--- src/rtl/cartpole_episode_driver_pkg.sv ---
// Shared constants, default widths and FSM state type for the CartPole episode driver.
package cartpole_episode_driver_pkg;

  localparam int CP_STA_WL    = 128;
  localparam int CP_ACT_WL    = 1;
  localparam int CP_RWD_WL    = 1;
  localparam int CP_STEP_WL   = 16;
  localparam int CP_RET_WL    = 16;
  localparam int CP_MAX_STEPS = 500;
  localparam int CP_TIMEOUT   = 1024;

  // Start-of-episode state fields, FP32 each, packed {x, x_dot, theta, theta_dot}.
  localparam logic [31:0] CP_INIT_X         = 32'hBDDA4B6F;
  localparam logic [31:0] CP_INIT_X_DOT     = 32'hBE7002B9;
  localparam logic [31:0] CP_INIT_THETA     = 32'h3E53E72E;
  localparam logic [31:0] CP_INIT_THETA_DOT = 32'h3F5F1AFC;

  localparam logic [CP_STA_WL-1:0] CP_INIT_STA =
    {CP_INIT_X, CP_INIT_X_DOT, CP_INIT_THETA, CP_INIT_THETA_DOT};

  typedef enum logic [2:0] {
    ST_IDLE,
    ST_OBS,
    ST_ISSUE,
    ST_WAIT,
    ST_CHECK,
    ST_REPORT
  } ep_state_t;

endpackage

--- src/rtl/cartpole_episode_driver_ep_stats.sv ---
// Per-episode statistics: step counter capped at MAX_STEPS and a
// saturating reward accumulator, both cleared at episode boundaries.
module cartpole_ep_stats #(
  parameter int STEP_WL   = 16,
  parameter int RET_WL    = 16,
  parameter int RWD_WL    = 1,
  parameter int MAX_STEPS = 500
) (
  input  logic               i_clk,
  input  logic               i_rst,
  input  logic               i_clr,
  input  logic               i_inc,
  input  logic [RWD_WL-1:0]  i_rwd,
  output logic [STEP_WL-1:0] o_step,
  output logic [RET_WL-1:0]  o_ret,
  output logic               o_at_limit
);

  // One extra bit over the wider operand so an overflow of the return is visible.
  localparam int SUM_WL = ((RET_WL > RWD_WL) ? RET_WL : RWD_WL) + 1;
  localparam logic [SUM_WL-1:0] RET_MAX = SUM_WL'({RET_WL{1'b1}});

  logic [STEP_WL-1:0] r_step;
  logic [RET_WL-1:0]  r_ret;
  logic [SUM_WL-1:0]  w_sum;
  logic               w_at_limit;

  assign w_sum      = SUM_WL'(r_ret) + SUM_WL'(i_rwd);
  assign w_at_limit = (r_step == STEP_WL'(MAX_STEPS));

  // Count steps and accumulate reward; the step count never passes the limit
  // and the return sticks at all-ones instead of wrapping.
  always_ff @(posedge i_clk or posedge i_rst) begin
    if (i_rst) begin
      r_step <= '0;
      r_ret  <= '0;
    end else if (i_clr) begin
      r_step <= '0;
      r_ret  <= '0;
    end else if (i_inc) begin
      if (!w_at_limit) begin
        r_step <= r_step + STEP_WL'(1);
      end
      if (w_sum > RET_MAX) begin
        r_ret <= {RET_WL{1'b1}};
      end else begin
        r_ret <= w_sum[RET_WL-1:0];
      end
    end
  end

  assign o_step     = r_step;
  assign o_ret      = r_ret;
  assign o_at_limit = w_at_limit;

endmodule

--- src/rtl/cartpole_episode_driver.sv ---
// Agent-side episode driver: holds the CartPole state, trades observations for
// policy actions, runs one core step per action and reports each episode.
module cartpole_episode_driver
  import cartpole_episode_driver_pkg::*;
#(
  parameter int STA_WL    = CP_STA_WL,
  parameter int ACT_WL    = CP_ACT_WL,
  parameter int RWD_WL    = CP_RWD_WL,
  parameter int STEP_WL   = CP_STEP_WL,
  parameter int RET_WL    = CP_RET_WL,
  parameter int MAX_STEPS = CP_MAX_STEPS,
  parameter int TIMEOUT   = CP_TIMEOUT,
  parameter logic [STA_WL-1:0] INIT_STA = CP_INIT_STA
) (
  input  logic               i_clk,
  input  logic               i_rst,
  input  logic               i_run,
  output logic [STA_WL-1:0]  o_obs,
  output logic               o_act_ready,
  input  logic               i_act_valid,
  input  logic [ACT_WL-1:0]  i_act,
  output logic               o_env_ena,
  output logic [STA_WL-1:0]  o_env_sta,
  output logic [ACT_WL-1:0]  o_env_act,
  input  logic [STA_WL-1:0]  i_env_sta,
  input  logic [RWD_WL-1:0]  i_env_rwd,
  input  logic               i_env_done,
  input  logic               i_env_valid,
  output logic               o_ep_valid,
  output logic [STEP_WL-1:0] o_ep_len,
  output logic [RET_WL-1:0]  o_ep_ret,
  output logic               o_ep_trunc,
  output logic               o_busy,
  output logic               o_err
);

  localparam int TMO_WL = $clog2(TIMEOUT) + 1;

  ep_state_t          r_state;
  ep_state_t          w_next;
  logic [STA_WL-1:0]  r_sta;
  logic [ACT_WL-1:0]  r_act;
  logic               r_done;
  logic [TMO_WL-1:0]  r_tmo;
  logic               r_err;
  logic [STEP_WL-1:0] r_ep_len;
  logic [RET_WL-1:0]  r_ep_ret;
  logic               r_ep_trunc;

  logic               w_act_ready;
  logic               w_env_ena;
  logic               w_ep_valid;
  logic               w_start;
  logic               w_clr;
  logic               w_accept;
  logic               w_take;
  logic               w_timeout;
  logic               w_summ;
  logic [STEP_WL-1:0] w_step;
  logic [RET_WL-1:0]  w_ret;
  logic               w_at_limit;

  cartpole_ep_stats #(
    .STEP_WL  (STEP_WL),
    .RET_WL   (RET_WL),
    .RWD_WL   (RWD_WL),
    .MAX_STEPS(MAX_STEPS)
  ) u_stats (
    .i_clk     (i_clk),
    .i_rst     (i_rst),
    .i_clr     (w_clr),
    .i_inc     (w_take),
    .i_rwd     (i_env_rwd),
    .o_step    (w_step),
    .o_ret     (w_ret),
    .o_at_limit(w_at_limit)
  );

  // FSM state register.
  always_ff @(posedge i_clk or posedge i_rst) begin
    if (i_rst) begin
      r_state <= ST_IDLE;
    end else begin
      r_state <= w_next;
    end
  end

  // Next-state and per-state strobes; a core valid is only honoured in WAIT,
  // and a terminal step wins over the step limit when both happen together.
  always_comb begin
    w_next      = r_state;
    w_act_ready = 1'b0;
    w_env_ena   = 1'b0;
    w_ep_valid  = 1'b0;
    w_start     = 1'b0;
    w_clr       = 1'b0;
    w_accept    = 1'b0;
    w_take      = 1'b0;
    w_timeout   = 1'b0;
    w_summ      = 1'b0;
    case (r_state)
      ST_IDLE: begin
        if (i_run) begin
          w_next  = ST_OBS;
          w_start = 1'b1;
          w_clr   = 1'b1;
        end
      end
      ST_OBS: begin
        w_act_ready = 1'b1;
        if (i_act_valid) begin
          w_accept = 1'b1;
          w_next   = ST_ISSUE;
        end
      end
      ST_ISSUE: begin
        w_env_ena = 1'b1;
        w_next    = ST_WAIT;
      end
      ST_WAIT: begin
        if (i_env_valid) begin
          w_take = 1'b1;
          w_next = ST_CHECK;
        end else if (r_tmo == TMO_WL'(TIMEOUT - 1)) begin
          w_timeout = 1'b1;
          w_next    = ST_IDLE;
        end
      end
      ST_CHECK: begin
        if (r_done || w_at_limit) begin
          w_summ = 1'b1;
          w_next = ST_REPORT;
        end else begin
          w_next = ST_OBS;
        end
      end
      ST_REPORT: begin
        w_ep_valid = 1'b1;
        w_clr      = 1'b1;
        w_next     = i_run ? ST_OBS : ST_IDLE;
      end
      default: begin
        w_next = ST_IDLE;
      end
    endcase
  end

  // Environment state: back to the initial state at every episode boundary,
  // otherwise follows whatever the core returned for the last step.
  always_ff @(posedge i_clk or posedge i_rst) begin
    if (i_rst) begin
      r_sta <= INIT_STA;
    end else if (w_clr) begin
      r_sta <= INIT_STA;
    end else if (w_take) begin
      r_sta <= i_env_sta;
    end
  end

  // Hold the accepted action for the core and the terminal flag for CHECK.
  always_ff @(posedge i_clk or posedge i_rst) begin
    if (i_rst) begin
      r_act  <= '0;
      r_done <= 1'b0;
    end else begin
      if (w_accept) begin
        r_act <= i_act;
      end
      if (w_take) begin
        r_done <= i_env_done;
      end
    end
  end

  // Watchdog on the core: restarted by each step request, counts WAIT cycles.
  always_ff @(posedge i_clk or posedge i_rst) begin
    if (i_rst) begin
      r_tmo <= '0;
    end else if (w_env_ena) begin
      r_tmo <= '0;
    end else if (r_state == ST_WAIT) begin
      r_tmo <= r_tmo + TMO_WL'(1);
    end
  end

  // Sticky timeout error, cleared only when a new run starts from IDLE.
  always_ff @(posedge i_clk or posedge i_rst) begin
    if (i_rst) begin
      r_err <= 1'b0;
    end else if (w_start) begin
      r_err <= 1'b0;
    end else if (w_timeout) begin
      r_err <= 1'b1;
    end
  end

  // Episode summary captured on the way into REPORT and held until the next one.
  always_ff @(posedge i_clk or posedge i_rst) begin
    if (i_rst) begin
      r_ep_len   <= '0;
      r_ep_ret   <= '0;
      r_ep_trunc <= 1'b0;
    end else if (w_summ) begin
      r_ep_len   <= w_step;
      r_ep_ret   <= w_ret;
      r_ep_trunc <= ~r_done;
    end
  end

  assign o_obs       = r_sta;
  assign o_env_sta   = r_sta;
  assign o_env_act   = r_act;
  assign o_act_ready = w_act_ready;
  assign o_env_ena   = w_env_ena;
  assign o_ep_valid  = w_ep_valid;
  assign o_ep_len    = r_ep_len;
  assign o_ep_ret    = r_ep_ret;
  assign o_ep_trunc  = r_ep_trunc;
  assign o_busy      = (r_state != ST_IDLE);
  assign o_err       = r_err;

endmodule
--- config.mk ---
export PLATFORM = asap7
export DESIGN_NAME = cartpole_episode_driver
export DESIGN_NICKNAME = d
export VERILOG_FILES = /design/src/rtl/cartpole_episode_driver_pkg.sv /design/src/rtl/cartpole_episode_driver_ep_stats.sv /design/src/rtl/cartpole_episode_driver.sv
export SDC_FILE = /design/constraint.sdc
export NUM_CORES = 1
export LEC_CHECK = 0
export BUFFER_PORTS_ARGS = -buffer_cell BUFx2_ASAP7_75t_R
export CAP_MARGIN = 20
export CORE_MARGIN = 1
export CORE_UTILIZATION = 50
export CORNER = TC
export CTS_CLUSTER_DIAMETER = 40
export DETAILED_ROUTE_END_ITERATION = 8
export GPL_TIMING_DRIVEN = 0
export PLACE_DENSITY = 0.89
export SKIP_LAST_GASP = 1
export SLEW_MARGIN = 20
export SYNTH_ARGS = -nofsm -noshare
export SYNTH_HDL_FRONTEND = slang
export SYNTH_SLANG_ARGS = --single-unit
--- constraint.sdc ---
# times in ps, capacitances in fF
create_clock -name i_clk -period 2440 [get_ports i_clk]
set_input_delay 488 -clock i_clk [delete_from_list [all_inputs] [get_ports i_clk]]
set_output_delay 488 -clock i_clk [all_outputs]
set_load 5 [all_outputs]
; ---- Yosys cells after proc, flatten, opt, wreduce, memory -nomap -nowiden
; Cells that the tools add are included.
[classes]
addsub = 3
n_lt_le_gt_ge = 1
n_eq_ne = 11
muxes = 34
n_bitwise = 1
reduce_logical = 8
[op_table]
columns = op, count
row1 = 128-bit two-way mux, 2
row2 = 16-bit two-way mux, 6
row3 = 11-bit two-way mux, 2
row4 = 3-bit one-hot mux with 6 select lines, 1
row5 = 16-bit by 1-bit adder with 17-bit output, 1
row6 = "17-bit by 16-bit greater-than comparator with 1-bit output, second input constant", 1
row7 = 1-bit two-way mux, 17
row8 = "16-bit by 1-bit adder with 16-bit output, second input constant", 1
row9 = "16-bit by 9-bit == test with 1-bit output, second input constant", 1
row10 = 3-bit two-way mux, 5
row11 = "11-bit by 1-bit adder with 11-bit output, second input constant", 1
row12 = "11-bit by 10-bit == test with 1-bit output, second input constant", 1
row13 = "3-bit by 2-bit == test with 1-bit output, second input constant", 2
row14 = "3-bit == test, second input constant", 2
row15 = 2-bit nonzero test, 3
row16 = "2-bit != test, second input constant", 2
row17 = "3-bit by 1-bit == test with 1-bit output, second input constant", 1
row18 = 3-bit zero test, 1
row19 = "3-bit != test, second input constant", 1
row20 = 3-bit AND reduction, 1
row21 = 3-bit nonzero test, 1
row22 = "2-bit by 1-bit != test with 1-bit output, second input constant", 1
row23 = 1-bit one-hot mux with 2 select lines, 1
row24 = 2-bit AND reduction, 1
row25 = other kinds (2), 2
[word_totals]
regBits = 210

; ---- Logic depth before layout (Yosys ltp)
; Gate-level depths: netlist of run 1.
[logic_depth]
ltp_word = 6
depth_mapped = 8

; ---- Hierarchy
; A second synthesis of run 1 with hierarchy kept.
[hier_totals]
hier_cells = 1198
area_unflattened_um2 = 160.803
[modules_own_cells]
columns = module, n_inst, cells_each, area_each_um2, seq_area_each_um2
row1 = cartpole_episode_driver, 1, 997, 133.072, 67.476
row2 = cartpole_ep_stats, 1, 201, 27.731, 12.131

; ---- Worst setup path after synthesis of run 1
; OpenSTA, ideal clock, no wires.
[synth_timing]
path_type = register to output
startpoint = register r_state[0]
endpoint = output port o_env_ena
t_arrival_ps = 216.8
t_required_ps = 1952.0
slack_ps = 1735.2
stages_incl_launch_ff = 6
n_path_buf = 2
cell_sequence = DFFASRHQNx1 > BUFx2 > INVx1 > BUFx2 > OR3x1 > INVx1
[synth_between]
elab_chain_cells = 2
[synth_lines]
columns = item, line
row1 = from (decl), cartpole_episode_driver.sv:39  ; ep_state_t r_state;
row2 = from (signal assigned), cartpole_episode_driver.sv:84  ; r_state <= w_next;
row3 = 3-bit by 2-bit == test with 1-bit output, cartpole_episode_driver.sv:101  ; case (r_state)
row4 = 1-bit two-way mux, cartpole_episode_driver.sv:101
row5 = to (decl), cartpole_episode_driver.sv:22  ; output logic o_env_ena,
; Every way passes these cells.

; ---- Worst setup path in the final report of run 1
; Ends and elaborated chain as after synthesis.

==> results of run 1 <==
synthesized netlist by cell type:
cell | count | share of area (%)
BUFx4f | 1 | 0.078
XNOR2x2 | 2 | 0.21
AND2x4 | 2 | 0.19
OA211x2 | 9 | 0.70
NAND2x1 | 13 | 0.76
AND3x2 | 1 | 0.068
XOR2x2 | 6 | 0.64
AO21x2 | 2 | 0.14
DFFASRHQNx1 | 210 | 53
AND3x1 | 39 | 2.3
AOI22x1 | 78 | 7.6
OR4x2 | 1 | 0.078
AO22x1 | 60 | 5.3
NAND2x2 | 1 | 0.097
OAI21x1 | 23 | 1.8
BUFx2 | 164 | 8.0
AOI21x1 | 22 | 1.7
BUFx6f | 1 | 0.097
AO21x1 | 32 | 1.9
INVx4 | 1 | 0.058
OR4x1 | 16 | 1.1
TIEHIx1 | 1 | 0.029
AND4x1 | 4 | 0.27
OR2x2 | 7 | 0.41
OA21x2 | 16 | 1.1
AND2x2 | 9 | 0.53
INVx1 | 269 | 7.9
OA22x2 | 1 | 0.097
OR3x1 | 20 | 1.2
AOI211x1 | 1 | 0.12
BUFx3 | 19 | 1.1
NOR2x1 | 8 | 0.47
AO32x1 | 1 | 0.078
AND5x1 | 2 | 0.16
OR5x1 | 8 | 0.62
kinds of logic after synthesis:
logic type	after synthesis	synth area share [%]
AOI/OAI and AO/OA	245	20.5
xor gates and xnor gates	8	0.858
buffers and inverters	455	17.2
DFF	210	53.2
other	1	0.0292
and+or+nand+nor	131	8.20
metrics by stage:
step / setup slack, ps / total power, mW / util [%]
final: 1605 / 0.632 / 69.2
after global routing: 1588 / 0.651 / 69.2
after CTS: 1603 / 0.634 / 69.2
after detailed placement: 1702 / 0.547 / 66.8
after global placement: 811 / 0.542 / 66.1
after floorplan: 1025 / 0.441 / -
report_power, final:
part | total (mW) | internal [mW] | leakage [nW] | switching [mW]
combinational | 0.368 | 0.134 | 112 | 0.234
clock | 0.0870 | 0.0520 | 9.10 | 0.0350
sequential | 0.176 | 0.152 | 35.9 | 0.0248
total | 0.632 | 0.338 | 157 | 0.294
worst reg2reg max path, stage by stage (launching register included):
cell,delay [ps]
DFFASRHQNx1,63
BUFx4f,31
INVx4,16
OR4x1,35
BUFx3,29
AND2x4,32
BUFx2,37
BUFx3,36
AOI22x1,25
cell type report:
type	instances	area [um^2]
Clock buffer	43	6.75
Buffer	185	13.9
Clock inverter	1	0.0729
Timing Repair Buffer	435	33.4
Inverter	270	11.9
Tie cell	210	9.19
Sequential cell	210	79.6
Multi-Input combinational cell	384	44.2
Fill cell	1337	90.4
Tap cell	126	3.67
metal layers:
layer  vias up  wire length (um)
M7           -                 0
M6           0                 0
M5           0               215
M4         235               615
M3        1107              1800
M2        6430              1250
M1        4369                 -
state kept, by name, indices dropped and copies added (netlist names), 3 cells and up:
name	cells
o_env_sta	128
o_ep_len	16
o_ep_ret	16
r_state	3
r_tmo	11
u_stats.o_ret	16
u_stats.o_step	16
worst min path at each step:
stage	end	cells after the start
floorplan	o_ep_len[0]	1
global placement	o_ep_len[4]	1
detailed placement	o_ep_len[6]	1
CTS	o_ep_len[6]	1
global route	o_ep_ret[6]	1
finish	o_ep_ret[6]	1
==> flow_summary.json, run 1 <==
{
  "rsz0062_at_grt": "false",
  "syn_inst": 1050,
  "timing.hold.ws_ps": 57.6,
  "crit_family": "buffers and inverters",
  "rows": 63,
  "path_buf_inv": 5,
  "startpoint": "r_state[0]",
  "htreeDepth": 1,
  "totalWireLength_um": 3890,
  "cp.arrival_ps": 347,
  "synth_warnings": 1,
  "maxSlewViolCount": 0,
  "drcViolationCount": 0,
  "crit_slowest_cell": "DFFASRHQNx1",
  "cts_tree": "done",
  "reg2regPathDepth": 8,
  "cp-start-kind": "flop",
  "ctsResizeCount": 0,
  "cp.required_ps": 1952,
  "r2r_slack_ps": 2109,
  "synth_cell_types": 35,
  "min_period_over_period_pct": 34.2,
  "crit_cells": 6,
  "mostFrequentLayoutCells": "BUFx2, INVx1, DFFASRHQNx1, TIEHIx1, AOI22x1",
  "finalSetupViolCount": 0,
  "use_m4_pct": 4.19,
  "cts_hold_buf": 0,
  "clk_latency_ps": 98,
  "worstSetupEndpointType": "output pin",
  "power.leakage_nw": 157,
  "fin_crit_ps": 835,
  "finalHoldViolCount": 0,
  "fin_cells": 1864,
  "start_util_pct": 51.0,
  "grt_usage_pct": 12.3,
  "dieArea_um2": 372,
  "ys_seq_elements": 210,
  "crit_path_max_incr_delay_ps": 62,
  "grt_max_degree": 48,
  "place_area_um2": 196,
  "hp-class": "flop to flop",
  "worst_r2r_endpoint": "o_env_sta[84]",
  "core_area_um2": 293,
  "clkSinkCount": 210,
  "wl_per_cell_um": 2.09,
  "cpMostUsedCell": "BUFx2",
  "crit_type": "flop to output pin",
  "endpoint": "o_env_ena",
  "cts-root-buf": "BUFx4",
  "run_status": "complete, no violations",
  "clk_pin_slew_worst_paths_ps": 16,
  "gr-usage-m2_pct": 28.1,
  "min_from": "o_ep_ret[6]",
  "drv_cap": 0,
  "io_pins": 431,
  "power_density_mw_per_mm2": 3120,
  "place_inst": 1820,
  "cts_setup_buffers": 0,
  "maxSlewHeadroom_pct": 74.0,
  "grt.overflow.total": 0,
  "die-width_um": 19.3,
  "routed_via_density": 6.51,
  "grt_pass1_vias": 11109,
  "post-dp-hpwl_um": 3100,
  "numCtsBuffers": 25,
  "area_growth_pct": 35.5,
  "portBuffers": 430,
  "worstPathMaxFanout": 10,
  "path_cells": "BUFx2 -> INVx1 -> BUFx2 -> OR3x1 -> INVx1 -> BUFx2",
  "fin_skew_ps": 8.83,
  "r2r_start": "r_state[2]",
  "drt_iter0_drc": 263,
  "syn-mean-instance-area_um2": 0.142,
  "worstMarginPinSlew_ps": 83.2,
  "setup_tns_ps": 0,
  "yosysSeqAreaShare_pct": 53.2,
  "finalInstanceArea_um2": 203,
  "place_congestion": 0.585,
  "busiest_layer": "M2",
  "final_common_cell": "BUFx2",
  "clk_path_buf_depth": 3,
  "ir_worst_vdd_mv": 1.56,
  "vias": 12141,
  "drtPass1Iterations": 3,
  "nets": 1857,
  "m3_usage_pct": 24.1,
  "antennaDiodeCount": 0,
  "syn-cell-area_um2": 150,
  "die_h_um": 19.3,
  "fmax_mhz": 1200,
  "antenna_left": 0,
  "grt_pass1_wl_um": 5880,
  "drive_gt1_share_pct": 41.6
}
Note: power is estimated with default switching activity, not from simulation.
==> run 2, diff against run 1 <==
--- a/config.mk
+++ b/config.mk
@@ -5,15 +5,16 @@
 export SDC_FILE = /design/constraint.sdc
 export NUM_CORES = 1
 export LEC_CHECK = 0
+export ABC_AREA = 1
 export BUFFER_PORTS_ARGS = -buffer_cell BUFx2_ASAP7_75t_R
 export CAP_MARGIN = 20
 export CORE_MARGIN = 1
-export CORE_UTILIZATION = 50
+export CORE_UTILIZATION = 47
 export CORNER = TC
 export CTS_CLUSTER_DIAMETER = 40
 export DETAILED_ROUTE_END_ITERATION = 8
 export GPL_TIMING_DRIVEN = 0
-export PLACE_DENSITY = 0.89
+export PLACE_DENSITY = 0.87
 export SKIP_LAST_GASP = 1
 export SLEW_MARGIN = 20
 export SYNTH_ARGS = -nofsm -noshare
==> constraint.sdc (replaced) <==
# times in ps, capacitances in fF
create_clock -name i_clk -period 700 [get_ports i_clk]
set_input_delay 140 -clock i_clk [delete_from_list [all_inputs] [get_ports i_clk]]
set_output_delay 140 -clock i_clk [all_outputs]
set_load 5 [all_outputs]
==> run 2 against run 1 <==
Net effect: area after synthesis rose by 4.4%; critical path depth fell by 3; register-to-register slack got worse by 1700 ps; clock-buffer cell count fell by 2; via count fell by 1.5%; non-clock buffer count fell by 7; highest routed layer unchanged.
==> flow_summary.json, run 2 <==
{
  "run_status": "complete, no violations",
  "power.internal_mw": 1.12,
  "wl_per_cell_um": 2.00,
  "dieArea_um2": 409,
  "maxSlewViolCount": 0,
  "numCtsBuffers": 26,
  "die-width_um": 20.2,
  "wl_m2_um": 1210,
  "drtPass1Iterations": 4,
  "die_h_um": 20.2,
  "netlist.area_leader.share_pct": 51.0,
  "crit_slowest_cell": "DFFASRHQNx1",
  "mostFrequentLayoutCells": "BUFx2, INVx1, DFFASRHQNx1, TIEHIx1, NAND2x1",
  "grt_pass1_vias": 11333,
  "clkSinkCount": 210,
  "swShare_pct": 46.0,
  "drv_cap": 0,
  "yosys-top-cells-count": "INVx1, DFFASRHQNx1, BUFx2",
  "cp.arrival_ps": 304,
  "power_density_mw_per_mm2": 9970,
  "fin_cells": 1892,
  "fin_crit_ps": 444,
  "io_pins": 431,
  "grt_pass1_wl_um": 5780,
  "grt_usage_pct": 10.9,
  "fmax_mhz": 2250,
  "clk_path_buf_depth": 3,
  "timing.final.ws_setup_ps": 256,
  "power.share.sequential_pct": 26.1,
  "crit_type": "flop to output pin",
  "totalWireLength_um": 3780,
  "finalHoldViolCount": 0,
  "htreeDepth": 1,
  "post-dp-hpwl_um": 3020,
  "cp.required_ps": 560,
  "vias": 11964,
  "place_congestion": 0.604,
  "worstPathMaxFanout": 9,
  "nets": 1881,
  "p_total_mw": 2.07,
  "routed_via_density": 6.32,
  "synth-main-ff-cell": "DFFASRHQNx1",
  "async_reset_ff_share_pct": 100,
  "syn_inst": 1075,
  "drcViolationCount": 0,
  "yosysSeqAreaShare_pct": 51.0,
  "p_clk_share_pct": 13.3,
  "final_common_cell": "BUFx2",
  "largest_reg_flops": 128,
  "synth_top_area_cell": "DFFASRHQNx1",
  "cts_tree": "done",
  "cp-start-kind": "flop",
  "netSwitchingPower_uw": 954,
  "area_growth_pct": 33.2,
  "start_util_pct": 47.4,
  "antenna_left": 0,
  "syn-cell-area_um2": 156,
  "yosysMostFrequentCell": "INVx1",
  "preCtsSetupSlack_ps": 322,
  "drt_iter0_drc": 207,
  "ys_top_cells_by_area": "DFFASRHQNx1, BUFx2, OA22x2",
  "comb_power_share_pct": 60.5,
  "antennaDiodeCount": 0,
  "path_cells": "NAND2x2 -> NOR2x1 -> BUFx2",
  "portBuffers": 430,
  "worstMarginPinSlew_ps": 190,
  "wl_m4_um": 492,
  "core_area_um2": 329,
  "clk_latency_ps": 98,
  "syn-mean-instance-area_um2": 0.145,
  "cts_hold_buf": 0,
  "rsz0062_at_grt": "false",
  "ir_worst_vdd_mv": 3.06,
  "cts-root-buf": "BUFx4",
  "finalSetupViolCount": 0,
  "ys_seq_elements": 210,
  "clk_pin_slew_worst_paths_ps": 15,
  "fin_skew_ps": 8.69,
  "place_inst": 1851,
  "rows": 67,
  "crit_path_max_incr_delay_ps": 87,
  "grt.overflow.total": 0,
  "cts_setup_buffers": 0,
  "synth_cell_types": 35,
  "power.leakage_nw": 159,
  "maxSlewHeadroom_pct": 40.5,
  "drive_gt1_share_pct": 43.9,
  "hp-class": "flop to flop",
  "grt_max_degree": 71,
  "worstSetupEndpointType": "output pin",
  "route.m3.wl_um": 1780,
  "min_period_over_period_pct": 63.4,
  "fillers": 1649,
  "synth_warnings": 1,
  "ctsResizeCount": 0
}
==> run 2: changes by cell type after synthesis, sizes merged, moves of 9 or more <==
cell | before | now
AND3 | 40 | 21
AO21 | 34 | 21
AOI22 | 78 | 0
INV | 270 | 222
NAND2 | 14 | 90
NAND3 | 0 | 9
NOR2 | 8 | 61
OA21 | 16 | 6
OA211 | 9 | 0
OA22 | 1 | 76
OAI21 | 23 | 63
OR3 | 20 | 5
OR4 | 17 | 4
==> run 2: final timing paths <==
check                             startpoint          endpoint  slack (ps)  cells past startpoint
max reg2reg                       r_state[2]  u_stats.o_ret[7]         366                      8
min                        u_stats.o_ret[14]      o_ep_ret[14]          52                      1
max in group asynchronous              i_rst     o_env_sta[25]         494                      3
min reg2reg                u_stats.o_ret[14]      o_ep_ret[14]          52                      1
min in group asynchronous              i_rst     o_env_sta[47]          56                      2
max                               r_state[2]         o_env_ena         256                      3
==> run 2: power groups by stage <==
stage | Combinational, mW | Clock (mW) | Sequential (mW)
after floorplan | 0.919 | 0 | 0.545
after global placement | 1.24 | 0 | 0.549
after detailed placement | 1.26 | 0 | 0.549
after CTS | 1.26 | 0.280 | 0.542
after global routing | 1.30 | 0.293 | 0.547
final | 1.25 | 0.277 | 0.541
==> run 2: critical path, delay by kind of cell (launching register included) <==
family                 cells  cell delay, ps
buffers and inverters      1              38
AND/OR/NAND/NOR            2              80
flip-flops                 1              87
==> run 2: metal layers <==
metal  vias up  share of wire (%)  GRT usage, %
M1        4400                  -             -
M2        6314                 32          23.2
M3         969                 47          21.9
M4         281                 13          3.79
M5           0                7.7          4.66
M6           0                  0             0
M7           -                  0             0
==> run 2: cells by family after synthesis <==
logic type                share of synthesized area (%)
other                                            0.0280
xor gates and xnor gates                          0.925
DFF                                                51.0
and+or+nand+nor                                    12.4
AOI/OAI and AO/OA                                  20.3
buffers and inverters                              15.4
==> run 2: layout make-up <==
cell class	instances	area, um^2	share of cell area [%]
Tap cell	134	3.91	1.88
Timing Repair Buffer	433	32.7	15.7
Sequential cell	210	79.6	38.3
Tie cell	210	9.19	4.42
Buffer	180	14.2	6.85
Clock buffer	41	5.99	2.88
Inverter	222	9.89	4.75
Multi-Input combinational cell	462	52.4	25.2
==> run 2: per-stage QoR <==
step                      instance area, um^2  util, %  TNS, ps  hold WS, ps
after floorplan                           165        -        0         54.8
after detailed placement                  202     61.3        0         57.1
after CTS                                 208     63.2        0         51.8
after global placement                    201     60.9    -2398         56.0
after global routing                      208     63.2        0         48.9
final                                     208     63.2        0         52.2
==> run 3, diff against run 2 <==
==> constraint.sdc (replaced) <==
# times in ps, capacitances in fF
create_clock -name i_clk -period 370 [get_ports i_clk]
set_input_delay 74 -clock i_clk [delete_from_list [all_inputs] [get_ports i_clk]]
set_output_delay 74 -clock i_clk [all_outputs]
set_load 5 [all_outputs]
==> run 3 against run 2 <==
Net effect: first-iteration DRC count up 28%; routed wire length up 10%; worst hold slack worse by 44 ps; clock skew down 0.90 ps; clock-buffer cell count up 3; non-clock buffer count up 138; sequential share of layout area down 2.0 points; via count up 8.0%; register-to-register slack worse by 320 ps; sequential power up 89%; final cell count up 7.6%; design area up 5.5%; critical path type unchanged.
==> flow_summary.json, run 3 (synthesis results as in run 2) <==
{
  "run_status": "complete, no violations",
  "fmax_mhz": 2810,
  "post-dp-hpwl_um": 3040,
  "crit_slowest_cell": "DFFASRHQNx1",
  "maxSlewHeadroom_pct": 58.0,
  "grt_pass1_vias": 12388,
  "power.leakage_nw": 171,
  "ctsResizeCount": 0,
  "wl_per_cell_um": 2.04,
  "timing.hold.ws_ps": 8.31,
  "hp-class": "primary input to flop",
  "crit_path_max_incr_delay_ps": 74,
  "largest_reg_flops": 128,
  "final_util_pct": 66.6,
  "fin_skew_ps": 7.79,
  "wl_m2_um": 1310,
  "rows": 67,
  "clk_pin_slew_worst_paths_ps": 16,
  "mostFrequentLayoutCells": "BUFx2, INVx1, DFFASRHQNx1, TIEHIx1, NAND2x1",
  "worstSetupEndpointType": "output pin",
  "drt_iter0_drc": 264,
  "grt_max_degree": 69,
  "routed.top_layer": "M5",
  "core_area_um2": 329,
  "antennaDiodeCount": 0,
  "die_h_um": 20.2,
  "vias": 12917,
  "power_density_mw_per_mm2": 18600,
  "antenna_left": 0,
  "min_period_over_period_pct": 96.2,
  "clk_latency_ps": 98,
  "cp.arrival_ps": 282,
  "fin_crit_ps": 356,
  "grt.overflow.total": 0,
  "cpMostUsedCell": "BUFx2",
  "area_growth_pct": 40.5,
  "die-width_um": 20.2,
  "maxSlewViolCount": 0,
  "clk_path_buf_depth": 3,
  "cts_tree": "done",
  "grt_pass1_wl_um": 6370,
  "numCtsBuffers": 26,
  "cp.required_ps": 296,
  "p_total_mw": 4.08,
  "route.m3.wl_um": 2070,
  "cts-root-buf": "BUFx4",
  "drv_cap": 0,
  "wl_m4_um": 535,
  "worstMarginPinSlew_ps": 135,
  "drcViolationCount": 0,
  "place_inst": 1851,
  "fillers": 1471,
  "finalHoldViolCount": 0,
  "rsz0062_at_grt": "false",
  "place_congestion": 0.601,
  "nets": 2019,
  "crit_type": "flop to output pin",
  "finalSetupViolCount": 0,
  "io_pins": 431,
  "ir_worst_vdd_mv": 5.05,
  "path_cells": "BUFx6f -> AND3x1 -> BUFx2 -> BUFx2",
  "routed_via_density": 6.35,
  "portBuffers": 430,
  "clkSinkCount": 210,
  "drtPass1Iterations": 4,
  "grt_usage_pct": 12.0,
  "final_common_cell": "BUFx2",
  "dieArea_um2": 409,
  "fin_cells": 2035,
  "totalWireLength_um": 4160,
  "drive_gt1_share_pct": 48.1,
  "start_util_pct": 47.4,
  "worstPathMaxFanout": 5,
  "cp-start-kind": "flop",
  "htreeDepth": 1
}
## run 3: cell types whose count changed in the layout (fill, tap and decap cells not counted), sizes merged
cell | before | now
BUF | 654 | 795
INV | 222 | 224
## run 3: path summary, 6_finish.rpt
check	start	to	slack [ps]	depth (start not counted)
max in group asynchronous	i_rst	u_stats.o_step[11]	191	6
setup reg to reg	u_stats.o_step[6]	o_ep_ret[2]	46	9
setup / recovery	r_state[2]	o_act_ready	14	4
hold / removal	i_act	o_env_act	8	3
hold reg to reg	u_stats.o_ret[14]	o_ep_ret[14]	53	1
min in group asynchronous	i_rst	o_env_sta[50]	19	4
## run 3: repair_timing
action | 4_1_cts | 5_1_grt
endpoints found under the setup margin | 1 | 2
hold buffers | 131 | 1
endpoints found under the hold margin | 147 | 1
cloned | 0 | 0
setup buffers | 2 | 4
pin swaps | 0 | 1
## run 3: through the flow
| step | setup TNS (ps) | area (um^2) | setup WS (ps) |
|---|---|---|---|
| after global routing | 0 | 219 | 2.24 |
| after CTS | 0 | 219 | 2.67 |
| final | 0 | 219 | 13.9 |
| after global placement | -1544 | 201 | -32.2 |
| after floorplan | 0 | 165 | 60.8 |
| after detailed placement | 0 | 202 | 42.1 |
## run 3: critical path, delay by kind of cell (launching register included)
kind | cells | cell delay [ps]
buffers and inverters | 3 | 84
DFF | 1 | 74
and+or+nand+nor | 1 | 24
## run 3: layer usage
layer,global-route usage [%],vias to the layer above
M6,0,0
M4,3.68,292
M7,0,-
M2,25.5,6810
M3,25.4,1134
M5,4.08,0
M1,-,4681
## run 3: area by class of cell
| class | count | area (um^2) | area share (%) |
|---|---|---|---|
| flip-flops and latches | 210 | 79.6 | 36.3 |
| inverters | 222 | 9.89 | 4.51 |
| well taps | 134 | 3.91 | 1.78 |
| plain buffers | 180 | 14.2 | 6.49 |
| clock buffers | 44 | 7.06 | 3.22 |
| multi-input cells | 462 | 52.4 | 23.9 |
| repair buffers | 571 | 42.9 | 19.5 |
| tie cells | 210 | 9.19 | 4.19 |
| clock inverters | 2 | 0.190 | 0.0864 |
## run 3: power breakdown
| group | leakage [nW] | switching (mW) | internal [mW] | total, mW |
|---|---|---|---|---|
| Clock | 9.73 | 0.243 | 0.363 | 0.606 |
| Combinational | 126 | 1.53 | 0.914 | 2.45 |
| Sequential | 35.1 | 0.0878 | 0.933 | 1.02 |
| Total | 171 | 1.87 | 2.21 | 4.08 |
